==> src/rtl/lamp_demux_guard_if.sv <==
// rtl/lamp_demux_guard_if.sv - lamp-select bus between phase sequencer and lamp demux
interface lamp_demux_guard_if #(
    parameter int NCH = 3
);
    localparam int SELW = (NCH > 2) ? $clog2(NCH) : 1;

    logic            en;
    logic [SELW-1:0] sel;
    logic [NCH-1:0]  out;
    logic [SELW-1:0] cur_sel;
    logic            active;
    logic            guard;
    logic            fault;

    modport master (
        output en, sel,
        input  out, cur_sel, active, guard, fault
    );

    modport slave (
        input  en, sel,
        output out, cur_sel, active, guard, fault
    );
endinterface

==> src/rtl/lamp_demux_guard.sv <==
// rtl/lamp_demux_guard.sv - registered 1-to-NCH lamp demux with break-before-make guard; option macro LAMP_DEMUX_FAULT_LATCH_EN
module lamp_demux_guard #(
    parameter int NCH       = 3,
    parameter int GUARD_CYC = 2
) (
    input  logic              clk,
    input  logic              rst_n,
    lamp_demux_guard_if.slave bus
);
    localparam int             SELW       = (NCH > 2) ? $clog2(NCH) : 1;
    localparam logic [7:0]     GUARD_INIT = 8'(GUARD_CYC - 1);
    localparam logic [NCH-1:0] ONE_HOT0   = {{(NCH-1){1'b0}}, 1'b1};

    typedef enum logic [1:0] {
        ST_OFF,
        ST_ON,
        ST_GUARD
    } state_t;

    state_t          state_q, state_d;
    logic [SELW-1:0] cur_sel_q, cur_sel_d;
    logic [SELW-1:0] pend_q, pend_d;
    logic [7:0]      cnt_q, cnt_d;
    logic [NCH-1:0]  out_q, out_d;
    logic            active_q, active_d;
    logic            guard_q, guard_d;
    logic            fault_q, fault_d;
    logic            sel_valid;
    logic            bad_req;
    logic            frozen;

    assign sel_valid = (32'(bus.sel) < NCH);
    assign bad_req   = bus.en & ~sel_valid;

`ifdef LAMP_DEMUX_FAULT_LATCH_EN
    // A latched fault parks the block in OFF until reset.
    assign frozen = fault_q;
`else
    assign frozen = 1'b0;
`endif

    // Next-state and next-output decode; outputs follow the state being entered.
    always_comb begin
        state_d   = state_q;
        cur_sel_d = cur_sel_q;
        pend_d    = pend_q;
        cnt_d     = cnt_q;
`ifdef LAMP_DEMUX_FAULT_LATCH_EN
        fault_d   = fault_q | bad_req;
`else
        fault_d   = bad_req;
`endif

        if (frozen) begin
            state_d = ST_OFF;
        end else begin
            case (state_q)
                ST_OFF: begin
                    // Nothing is lit, so a new channel can come on without a guard.
                    if (bus.en && sel_valid) begin
                        state_d   = ST_ON;
                        cur_sel_d = bus.sel;
                    end
                end
                ST_ON: begin
                    if (!bus.en || !sel_valid) begin
                        state_d = ST_OFF;
                    end else if (bus.sel != cur_sel_q) begin
                        state_d = ST_GUARD;
                        pend_d  = bus.sel;
                        cnt_d   = GUARD_INIT;
                    end
                end
                ST_GUARD: begin
                    if (!bus.en || !sel_valid) begin
                        state_d = ST_OFF;
                    end else begin
                        // Late select changes retarget the pending channel but never
                        // restart the guard; the newest request wins on exit.
                        pend_d = bus.sel;
                        if (cnt_q == 8'd0) begin
                            state_d   = ST_ON;
                            cur_sel_d = bus.sel;
                        end else begin
                            cnt_d = cnt_q - 8'd1;
                        end
                    end
                end
                default: state_d = ST_OFF;
            endcase
        end

        // A fault always leaves every lamp dark.
        if (fault_d) begin
            state_d = ST_OFF;
        end

        out_d    = (state_d == ST_ON) ? (ONE_HOT0 << cur_sel_d) : '0;
        active_d = (state_d == ST_ON);
        guard_d  = (state_d == ST_GUARD);
    end

    // State and registered outputs; reset discards any pending channel.
    always_ff @(posedge clk or negedge rst_n) begin
        if (!rst_n) begin
            state_q   <= ST_OFF;
            cur_sel_q <= '0;
            pend_q    <= '0;
            cnt_q     <= 8'd0;
            out_q     <= '0;
            active_q  <= 1'b0;
            guard_q   <= 1'b0;
            fault_q   <= 1'b0;
        end else begin
            state_q   <= state_d;
            cur_sel_q <= cur_sel_d;
            pend_q    <= pend_d;
            cnt_q     <= cnt_d;
            out_q     <= out_d;
            active_q  <= active_d;
            guard_q   <= guard_d;
            fault_q   <= fault_d;
        end
    end

    assign bus.out     = out_q;
    assign bus.cur_sel = cur_sel_q;
    assign bus.active  = active_q;
    assign bus.guard   = guard_q;
    assign bus.fault   = fault_q;
endmodule

==> src/flat_wrapper.sv <==
// flat-port wrapper written by rule: the top's interface ports become plain ports
module lamp_demux_guard_flat 
#(
    parameter int NCH       = 3,
    parameter int GUARD_CYC = 2
)
  (clk, rst_n, bus_en, bus_sel, bus_out, bus_cur_sel, bus_active, bus_guard, bus_fault);
  lamp_demux_guard_if #(.NCH(NCH)) bus_i ();
  input  logic clk;
  input  logic rst_n;
  input wire logic [$bits(bus_i.en)-1:0] bus_en;
  input wire logic [$bits(bus_i.sel)-1:0] bus_sel;
  output wire logic [$bits(bus_i.out)-1:0] bus_out;
  output wire logic [$bits(bus_i.cur_sel)-1:0] bus_cur_sel;
  output wire logic [$bits(bus_i.active)-1:0] bus_active;
  output wire logic [$bits(bus_i.guard)-1:0] bus_guard;
  output wire logic [$bits(bus_i.fault)-1:0] bus_fault;
  assign bus_i.en = bus_en;
  assign bus_i.sel = bus_sel;
  assign bus_out = bus_i.out;
  assign bus_cur_sel = bus_i.cur_sel;
  assign bus_active = bus_i.active;
  assign bus_guard = bus_i.guard;
  assign bus_fault = bus_i.fault;
  lamp_demux_guard #(.NCH(NCH), .GUARD_CYC(GUARD_CYC)) u_core (.clk(clk), .rst_n(rst_n), .bus(bus_i));
endmodule
==> config.mk <==
export PLATFORM = ihp-sg13g2
export DESIGN_NAME = lamp_demux_guard_flat
export DESIGN_NICKNAME = d
export VERILOG_FILES = /design/src/rtl/lamp_demux_guard_if.sv /design/src/rtl/lamp_demux_guard.sv /design/src/flat_wrapper.sv
export SDC_FILE = /design/constraint.sdc
export NUM_CORES = 1
export LEC_CHECK = 0
export BUFFER_PORTS_ARGS = -buffer_cell sg13g2_buf_2
export CORE_UTILIZATION = 35
export DETAILED_ROUTE_END_ITERATION = 10
export HOLD_SLACK_MARGIN = 0.1
export PLACE_DENSITY_LB_ADDON = 0.1
export SYNTH_ARGS = -nofsm -noshare
export SYNTH_HDL_FRONTEND = slang
export SYNTH_SLANG_ARGS = --single-unit
==> constraint.sdc <==
create_clock -name clk -period 2.25 [get_ports clk]
set_clock_uncertainty 0.2 [all_clocks]
set_input_delay 0.3375 -clock clk [delete_from_list [all_inputs] [get_ports clk]]
set_output_delay 0.3375 -clock clk [all_outputs]
set_load 0.005 [all_outputs]
### Word level (Yosys, flattened, before mapping)

Index checks and enable logic that the tools add are counted.

| word-level totals | value |
|---|---|
| register bits | 18 |
| output and inout port bits | 8 |
| word-level logic and storage cells | 46 |

| cells by class | value |
|---|---|
| add/subtract/negate cells | 1 |
| $lt $le $gt $ge | 1 |
| equal/unequal tests | 9 |
| shift operators | 1 |
| muxes and demuxes | 17 |
| bitwise operators | 2 |
| reductions and logical operators | 8 |

Operators with widths:

| kind | count |
|---|---|
| 2-to-1 mux 8 bit | 4 |
| 2-to-1 mux 2 bit | 9 |
| one-hot mux 8 bit (2 select lines) | 1 |
| zero test 8 bit | 1 |
| subtractor 8 x 1 -> 8 bit (second input constant) | 1 |
| inequality test 2 bit (second input constant) | 3 |
| one-hot mux 2 bit (3 select lines) | 1 |
| AND reduction 5 bit | 1 |
| equality test 2 x 1 -> 1 bit (second input constant) | 2 |
| equality test 2 bit (second input constant) | 2 |
| one-hot mux 2 bit (2 select lines) | 1 |
| 2-to-1 mux 3 bit | 1 |
| << shifter 1 x 2 -> 3 bit (first input constant) | 1 |
| zero test 1 bit | 2 |
| zero test 2 bit | 1 |
| less-than comparator 2 bit (second input constant) | 1 |
| inequality test 2 x 1 -> 1 bit (second input constant) | 1 |
| inequality test 2 bit | 1 |
| nonzero test 2 bit | 1 |
| AND 1 bit | 1 |
| logical AND 1 bit | 1 |
| logical OR 1 bit | 1 |
| NOT 1 bit | 1 |

### Longest topological paths before layout

Gate-level depths: netlist of the first run.

| logic depth | value |
|---|---|
| depth in word-level cells | 8 |
| depth in mapped cells | 5 |
| depth with buffers taken out | 5 |

### Worst setup path after synthesis of the first run

OpenSTA, ideal clock, no wires.

| timing path | value |
|---|---|
| path type | input-to-reg |
| start point | in bus_en |
| end point | reg u_core.cnt_q[6] |
| arrival time | 959 ps |
| setup slack | 972 ps |
| stages | 5 |
| path buffers | 0 |
| path through | nor2b_1 -> and2_1 -> a22oi_1 -> a21o_1 -> a21o_1 |

| on the way | value |
|---|---|
| cells in the longest elaborated chain, start to end | 4 |
| elaborated cells between the ends (all ways) | 5 |
| those cells by class | eq/ne (2); reduce/logical (3) |

RTL lines:

| what | line | RTL |
|---|---|---|
| start, declared | flat_wrapper.sv:11 | `input wire logic [$bits(bus_i.en)-1:0] bus_en;` |
| zero test 1 bit (*) | lamp_demux_guard.sv:66, lamp_demux_guard.sv:75 |  |
| logical OR 1 bit (*) | lamp_demux_guard.sv:66, lamp_demux_guard.sv:75 |  |
| inequality test 2 bit (no line) | -- |  |
| AND reduction 5 bit (no line) (*) | -- |  |
| end signal, assigned | lamp_demux_guard.sv:118 | `cnt_q <= cnt_d;` |
| end, declared | lamp_demux_guard.sv:23 | `logic [7:0] cnt_q, cnt_d;` |

Mark *: on every way between the ends. The rest lies on a longest branch, timed or not.
A chain may end at the register's enable or synchronous reset.

### Worst setup path after layout of the first run

| timing path | value |
|---|---|
| start point | reg u_core.cnt_q[0] |
| end point | reg u_core.cnt_q[6] |

| on the way | value |
|---|---|
| cells in the longest elaborated chain, start to end | 4 |
| elaborated cells between the ends (all ways) | 7 |
| those cells by class | add/sub (1); eq/ne (1); mux (3); reduce/logical (2) |

RTL lines:

| what | line | RTL |
|---|---|---|
| subtractor 8 x 1 -> 8 bit | lamp_demux_guard.sv:85 | `cnt_d = cnt_q - 8'd1;` |
| 2-to-1 mux 8 bit | lamp_demux_guard.sv:81 | `if (cnt_q == 8'd0) begin` |
| 2-to-1 mux 8 bit | lamp_demux_guard.sv:75 | `if (!bus.en \|\| !sel_valid) begin` |
| one-hot mux 8 bit (2 select lines) | lamp_demux_guard.sv:57 | `case (state_q)` |

Parallel ways exist; a longest one is shown, timed or not. The select of a mux whose other input is x is not followed.

==> results of run 1 <==
-- synthesized netlist by cell type, drive strengths merged --
cell	number
nor4	2
o21ai	11
a22oi	1
xnor2	2
dfrbpq	16
nand3	1
nand2	11
nor2b	2
a21o	2
inv	5
and4	1
nor3	2
and3	1
and2	3
mux2	2
nand4	1
nor2	7
nand2b	4
a21oi	5
or2	1
-- kinds of logic (layout without fill, tap and decap cells) --
kind of cell	count (synthesis)	count (layout)
AND/OR/NAND/NOR	36	36
flip-flops	16	16
XOR/XNOR	2	2
buffers and inverters	5	25
AO/OA/AOI/OAI	19	19
multiplexers	2	2
-- power groups by stage --
stage / Sequential [mW] / Combinational [mW] / Clock [mW]
after floorplan: 0.517 / 0.107 / 0
after global placement: 0.527 / 0.154 / 0
after detailed placement: 0.528 / 0.153 / 0
after CTS: 0.522 / 0.157 / 0.110
after global routing: 0.530 / 0.174 / 0.124
final: 0.521 / 0.153 / 0.107
-- layout make-up --
| cell class | instances | area share |
|---|---|---|
| Clock buffer | 5 | 0.02880 |
| Sequential cell | 16 | 0.4977 |
| Timing Repair Buffer | 15 | 0.08871 |
| Multi-Input combinational cell | 59 | 0.3664 |
| Inverter | 5 | 0.01843 |
-- state kept, by name, summed over array words and instances (netlist names) --
register	flops
u_core.bus.cur_sel	2
u_core.bus.fault	1
u_core.bus.guard	1
u_core.bus.out	3
u_core.cnt_q	8
u_core.state_q	1
-- critical path, cell delays in order, from the launching register on --
cell and delay [ns]:
dfrbpq_1 0.24, nor4_2 0.20, a21oi_2 0.12, a22oi_1 0.28, a21o_1 0.15, a21o_1 0.10
-- placed cells by master (no fill, tap or decap), types with 2 or more instances in the layout --
cell type  netlist  routed
buf_2            0      17
mux2_1           2       2
buf_1            0       2
nand2_1         11      11
inv_1            4       4
o21ai_1         11      11
nor3_1           2       2
nand2b_1         3       3
dfrbpq_1        16      16
xnor2_1          2       2
and2_1           3       3
a21o_1           2       2
a21oi_1          4       4
nor2_1           7       7
nor2b_1          2       2
-- per-stage QoR --
step / hold slack [ns] / area, um2 / power, mW
finish: 0.1134 / 1575 / 0.7809
global route: 0.1144 / 1575 / 0.8274
CTS: 0.1178 / 1575 / 0.7882
detailed placement: 0.06526 / 1513 / 0.6806
global placement: 0.06490 / 1513 / 0.6816
floorplan: 0.04608 / 1390 / 0.6247
-- worst max-delay path by stage --
stage,start,end,slack (ns),depth (start not counted)
2_1_floorplan,bus_en,u_core.cnt_q[6]$_DFFE_PN0P_,0.97,5
3_3_place_gp,bus_sel[1],u_core.cnt_q[6]$_DFFE_PN0P_,0.78,6
3_5_place_dp,bus_sel[1],u_core.cnt_q[6]$_DFFE_PN0P_,0.79,6
4_1_cts,u_core.cnt_q[0]$_DFFE_PN0P_,u_core.cnt_q[6]$_DFFE_PN0P_,0.84,5
5_1_grt,u_core.cnt_q[0]$_DFFE_PN0P_,u_core.cnt_q[6]$_DFFE_PN0P_,0.76,5
6_report,u_core.cnt_q[0]$_DFFE_PN0P_,u_core.cnt_q[6]$_DFFE_PN0P_,0.86,5
-- routing by layer --
metal / up-vias / share of wire / track usage / routed length (um)
Metal5: - / 0 / 0 / 0
Metal4: 0 / 0.016 / 0 / 36
Metal3: 7 / 0.44 / 0.05764 / 972
Metal2: 274 / 0.54 / 0.09900 / 1196
Metal1: 328 / - / - / -
-- repair_timing --
| item | in CTS | in global routing |
|---|---|---|
| setup buffers | 0 | 0 |
| endpoints found under the hold margin | 1 | 0 |
| hold buffers | 1 | 0 |
==> flow_summary.toml, run 1 <==
[setup_path]
r2r_start = "u_core.cnt_q[0]$_DFFE_PN0P_"
critical_path_peak_fanout = 7
endpoint_kind = "flop"
required_ns = 2.13
arrival_ns = 1.27
critPathKind = "reg -> reg"
start_kind = "flop"
r2r_cells = 5
r2r_slack_ns = 0.86
r2r-end = "u_core.cnt_q[6]$_DFFE_PN0P_"

[global_route]
grt_max_degree = 9
grt_usage = 0.03780
grt_pass1_wl_um = 3758
grt_pass1_vias = 641
grt_overflow = 0
antenna_found_initial = 0

[logic_synthesis]
synth.top_cell.area_share = 0.5640
ys_seq_area_frac = 0.5640
synth_compound_area_frac = 0.1344
ys_types = 24
syn_area_um2 = 1390
synth.area.mux_share = 0.02611
synth-seq-cells = 16
synthTopCellsByArea = "dfrbpq_1 56%, o21ai_1 7.2%, nand2_1 5.7%"
synth_fp_nets = 85
synth_comb_area_leader = "simple AND/OR/NAND/NOR gates"
netlist_instances = 80
syn_area_per_cell_um2 = 17.37
synth-simple-area-share = 0.2337
yosysWarningCount = 1
synthXorXnorAreaFrac = 0.02089
synth_area_leader_cell = "dfrbpq_1"

[clock_tree]
cts-root-buf = "buf_2"
ctsResizeCount = 0
cts_tree = "done"
cts_buffers = 5
clk_latency_ns = 0.19
clk_pin_slew_ns = 0.05
clock_path_buffers = 2
clock-sinks = 16
cts.htree.levels = 2

[placement]
dp.cells = 94
pre_cts_ws_ns = 0.7887
portBuffers = 12
place_congestion = 0.4494
post-dp-hpwl_um = 1658

[layout]
stdcell_count = 100
drive_gt1_frac = 0.2100
multi_input_area_um2 = 577.0
seq_area_um2 = 783.8
fillers = 246
final_util = 0.4173
insertedDiodeCount = 0
synthToLayoutAreaGrowth_pct = 13.32
fin_nets = 107

[power]
p_clk_frac = 0.136
p_comb_frac = 0.196
leakagePower_nw = 142.2
switching_share = 0.2348
internal-power_uw = 597.3
seqPwrFrac = 0.667
ir_drop_mv = 1.988
power_density_nw_per_um2 = 495.8
p_sw_uw = 183.4

[die]
rows = 16
design.die.area_um2 = 9607
core_um2 = 3774
die_w_um = 98.02
io_pins = 13
fp.dieH_um = 98.02
start_util = 0.3683
n_tap_cell = 0

[route]
drt-wirelength-per-cell_um = 22.05
drt_iter0_drc = 54
first_pass_iters = 4
drcViolationCount = 0
routed_via_density = 6.090
route.vias.total = 609
ant_nets = 0
routed_wl_um = 2205

[sta]
grt_setup_unrepaired = "false"
setup_violations = 0
worst_slew_pin_slew_ns = 0.3142
hold_viol_final = 0
slew_headroom = 0.8747
layout_setup_ws_ns = 0.8554
drv_fanout = 0
fin_crit_sh = 0.6198
fin_crit_ns = 1.395
report.final.slew_viol_count = 0
fin_tns_setup_ns = 0
max_freq_ghz = 0.7171

[run]
cap_violations = 0

[hold_path]
worstHoldPathCells = 1
hold_start = "u_core.cnt_q[5]$_DFFE_PN0P_"
whs_endpoint = "u_core.cnt_q[5]$_DFFE_PN0P_"
hold_path_class = "reg -> reg"

[status]
outcome = "complete, no violations"
Note: power is estimated with default switching activity, not from simulation.
==> inputs of run 2 (changes only) <==
- clock period: 2.25 -> 1.27 ns (I/O delays scaled with it)
==> flow_summary.toml, run 2 (same netlist as run 1, synthesis figures left out) <==
[setup_path]
critical_path_peak_fanout = 6
r2r_start = "u_core.cnt_q[2]$_DFFE_PN0P_"
critPathKind = "reg -> reg"
crit_path_start = "u_core.cnt_q[2]$_DFFE_PN0P_"
r2r-end = "u_core.cnt_q[0]$_DFFE_PN0P_"
crit_end = "u_core.cnt_q[0]$_DFFE_PN0P_"
endpoint_kind = "flop"
required_ns = 1.14
start_kind = "flop"
r2r_slack_ns = 0.03
arrival_ns = 1.10
r2r_cells = 6

[route]
first_pass_iters = 4
drcViolationCount = 0
routed-wl-metal3_um = 1078
routed_wl_um = 2508
wl_metal4_um = 24
route.vias.total = 677
drt-wirelength-per-cell_um = 21.62
routed_via_density = 5.836
drt_iter0_drc = 42
metal2_length_um = 1401
ant_nets = 0

[global_route]
grt_usage = 0.04082
grt_max_degree = 9
grt_overflow = 0
grt_pass1_wl_um = 4096
grt_pass1_vias = 724
antenna_found_initial = 0

[power]
seqPwrFrac = 0.621
p_comb_frac = 0.255
ir_drop_mv = 5.951
total_power_mw = 1.465
leakagePower_nw = 136.7
switching_share = 0.2391
internal-power_mw = 1.115
power_density_nw_per_um2 = 835.1
p_clk_frac = 0.125
p_sw_uw = 350.4

[status]
outcome = "complete, no violations"

[layout]
regMostFlops = "u_core.cnt_q"
final_common_cell = "buf_2"
multi_input_area_um2 = 596.9
drive_gt1_frac = 0.2414
largest_reg_flops = 8
layout_common_cells = "20 x buf_2, 15 x dfrbpq_1, 11 x nand2_1, 11 x o21ai_1, 11 x buf_1"
fillers = 221
fin_nets = 123
synthToLayoutAreaGrowth_pct = 26.24
design_area_um2 = 1755
stdcell_count = 116
insertedDiodeCount = 0
seq_area_um2 = 785.6

[clock_tree]
clk_pin_slew_ns = 0.05
cts.htree.levels = 2
clock_path_buffers = 2
clk_latency_ns = 0.18
clock-sinks = 16
cts_buffers = 5
cts-root-buf = "buf_2"
cts_tree = "done"

[sta]
fin_crit_ns = 1.239
hold-worst-slack_ns = 0.1064
worst_slew_pin_slew_ns = 0.1847
hold_viol_final = 0
drv_fanout = 0
setup_violations = 0
max_freq_ghz = 0.8071
report.final.slew_viol_count = 0
fin_crit_sh = 0.9756
slew_headroom = 0.9263
grt_setup_unrepaired = "true"

[placement]
dp.cells = 104
post-dp-hpwl_um = 1845
portBuffers = 12
place_area_um2 = 1589
place_congestion = 0.4494

[die]
core_um2 = 3774
start_util = 0.3683
design.die.area_um2 = 9607
n_tap_cell = 0
die_w_um = 98.02
rows = 16
io_pins = 13
fp.dieH_um = 98.02

[hold_path]
hold_path_class = "in -> reg"
hold_start = "bus_en"

[run]
cap_violations = 0
==> run 2: how the worst min path moves through the flow <==
| stage | to | slack (ns) | depth (start not counted) |
|---|---|---|---|
| detailed placement | u_core.cnt_q[7]$_DFFE_PN0P_ | 0.06 | 2 |
| global route | u_core.bus.out[1]$_DFF_PN0_ | 0.12 | 4 |
| floorplan | u_core.cnt_q[7]$_DFFE_PN0P_ | 0.05 | 2 |
| global placement | u_core.cnt_q[7]$_DFFE_PN0P_ | 0.07 | 2 |
| CTS | u_core.bus.out[1]$_DFF_PN0_ | 0.10 | 4 |
| finish | u_core.bus.out[1]$_DFF_PN0_ | 0.11 | 4 |
==> run 2: power by group through the flow <==
stage	sequential (mW)	clock (mW)	combinational [mW]
global placement	0.911	0	0.344
CTS	0.902	0.189	0.355
global route	0.919	0.213	0.415
floorplan	0.916	0	0.190
finish	0.909	0.182	0.373
detailed placement	0.912	0	0.342
==> run 2: area by class of cell <==
class,instances,share of cell area
clock buffers,5,0.02585
inverters,5,0.01655
multi-input cells,59,0.3402
flip-flops and latches,16,0.4478
repair buffers,31,0.1696
==> run 2: what timing repair did <==
| item | 4_1_cts | 5_1_grt |
|---|---|---|
| endpoints found under the hold margin | 11 | 0 |
| setup endpoints to repair | 0 | 13 |
| setup buffers | 0 | 2 |
| resized for setup | 0 | 5 |
| hold buffers | 5 | 0 |
==> run 2: through the flow <==
stage | TNS, ns | setup WS (ns) | utilization
after CTS | 0 | 0.03269 | 0.4548
final | 0 | 0.03098 | 0.4649
after global routing | -0.1771 | -0.03061 | 0.4649
after floorplan | 0 | 0.03879 | -
after global placement | 0 | 0.03408 | 0.4212
after detailed placement | 0 | 0.03797 | 0.4212
==> run 2: per-layer routing <==
layer | vias to the layer above | global-route usage | part of all wire
Metal3 | 7 | 0.06190 | 0.43
Metal1 | 358 | - | -
Metal2 | 310 | 0.1074 | 0.56
Metal4 | 2 | 0 | 0.0096
Metal5 | - | 0 | 0.0012
==> run 2: worst max-delay path: stages, from the launching register on <==
cell,delay [ns]
dfrbpq_1,0.20
nor4_2,0.20
a21oi_2,0.11
a22oi_1,0.10
buf_2,0.15
inv_2,0.05
mux2_1,0.11
==> inputs of run 3 (changes only) <==
- CORE_MARGIN: not set -> 35
==> flow_summary.toml, run 3 (same netlist as run 1, synthesis figures left out) <==
[power]
power_density_nw_per_um2 = 835.9
total_power_mw = 1.458
ir_drop_mv = 6.798
leakagePower_nw = 121.9

[setup_path]
start_kind = "input pin"
critPathKind = "in -> reg"
critical_path_peak_fanout = 4
r2r_slack_ns = 0.04
endpoint_kind = "flop"
required_ns = 1.12
arrival_ns = 1.08

[global_route]
antenna_found_initial = 0
grt_pass1_vias = 637
grt_pass1_wl_um = 3988
grt_usage = 0.02085
grt_overflow = 0
grt_max_degree = 9

[die]
io_pins = 13
start_util = 0.3898
rows = 15
core_um2 = 3565
die_w_um = 133.0
fp.dieH_um = 133.0
design.die.area_um2 = 17690
n_tap_cell = 0

[clock_tree]
cts_buffers = 5
cts.htree.levels = 2
clk_pin_slew_ns = 0.05
clock_path_buffers = 2
clk_latency_ns = 0.18
cts-root-buf = "buf_2"
cts_tree = "done"
clock-sinks = 16

[sta]
fin_crit_ns = 1.231
max_freq_ghz = 0.8123
fin_tns_setup_ns = 0
hold_viol_final = 0
worst_slew_pin_slew_ns = 0.2025
drv_fanout = 0
report.final.slew_viol_count = 0
setup_violations = 0
hold-worst-slack_ns = 0.1054
fin_crit_sh = 0.9693
slew_headroom = 0.9192
layout_setup_ws_ns = 0.03895

[route]
drt-wirelength-per-cell_um = 23.05
ant_nets = 0
drcViolationCount = 0
route.vias.total = 640
metal2_length_um = 1392
routed-wl-metal3_um = 1210
drt_iter0_drc = 34
routed_wl_um = 2628
first_pass_iters = 4
routed_via_density = 5.614
wl_metal4_um = 26

[layout]
seq_area_um2 = 789.3
synthToLayoutAreaGrowth_pct = 25.46
largest_reg_flops = 8
insertedDiodeCount = 0
multi_input_area_um2 = 591.5
fin_nets = 121
drive_gt1_frac = 0.2368
final_common_cell = "buf_2"
layout_common_cells = "18 x buf_2, 13 x dfrbpq_1, 11 x nand2_1, 11 x o21ai_1, 10 x buf_1"
regMostFlops = "u_core.cnt_q"
design_area_um2 = 1744
fillers = 216

[run]
cap_violations = 0

[placement]
place_area_um2 = 1566
portBuffers = 12
place_congestion = 0.4759
pre_cts_ws_ns = 0.02198
post-dp-hpwl_um = 2052

[hold_path]
hold_path_class = "reg -> reg"

[status]
outcome = "complete, no violations"
[run 3: cell count changes in the layout (fill, tap and decap cells not counted), sizes merged]
cell         change
dlygate4sd3      +1
buf              -3
[run 3: path summary, 6_finish.rpt]
kind | depth (start not counted) | start | end
min | 1 | u_core.cnt_q[3]$_DFFE_PN0P_ | u_core.cnt_q[3]$_DFFE_PN0P_
max | 6 | bus_en | u_core.bus.out[2]$_DFF_PN0_
max reg2reg | 6 | u_core.cnt_q[3]$_DFFE_PN0P_ | u_core.cnt_q[6]$_DFFE_PN0P_
min in group asynchronous | 2 | rst_n | u_core.cnt_q[2]$_DFFE_PN0P_
max in group asynchronous | 3 | rst_n | u_core.bus.out[0]$_DFF_PN0_
min reg2reg | 1 | u_core.cnt_q[3]$_DFFE_PN0P_ | u_core.cnt_q[3]$_DFFE_PN0P_
[run 3: power breakdown]
group	internal (mW)	switching [mW]
Combinational	0.180	0.172
Clock	0.0778	0.105
Sequential	0.852	0.0702
[run 3: routing by layer]
metal,track usage,share of wire,up-vias
Metal4,0,0.0099,0
Metal2,0.04837,0.53,280
Metal3,0.03619,0.46,6
Metal1,-,-,354
Metal5,0,0,-
[run 3: cell type report]
type                       instances  area share
timing repair buffer              29      0.1655
clock buffer                       5     0.02601
inverter                           5     0.01665
sequential                        16      0.4527
multi-input combinational         59      0.3392
[run 3: what timing repair did]
action                                  4_1_cts  5_1_grt
pin swaps                                     0        4
hold endpoints to repair                     10        4
endpoints found under the setup margin        1       10
hold buffers                                  6        1
setup buffers                                 0        2
gates resized for setup                       1        4
[run 3: worst max-delay path, stage by stage]
cell           delay, ns
buf_2               0.07
dlygate4sd3_1       0.37
nand4_1             0.15
nor2_1              0.13
nand2_1             0.08
a21oi_1             0.08
[run 3: through the flow]
stage / instances / util
after floorplan: 80 / -
after global placement: 101 / 0.4392
after detailed placement: 101 / 0.4392
after CTS: 112 / 0.4824
after global routing: 114 / 0.4891
final: 114 / 0.4891
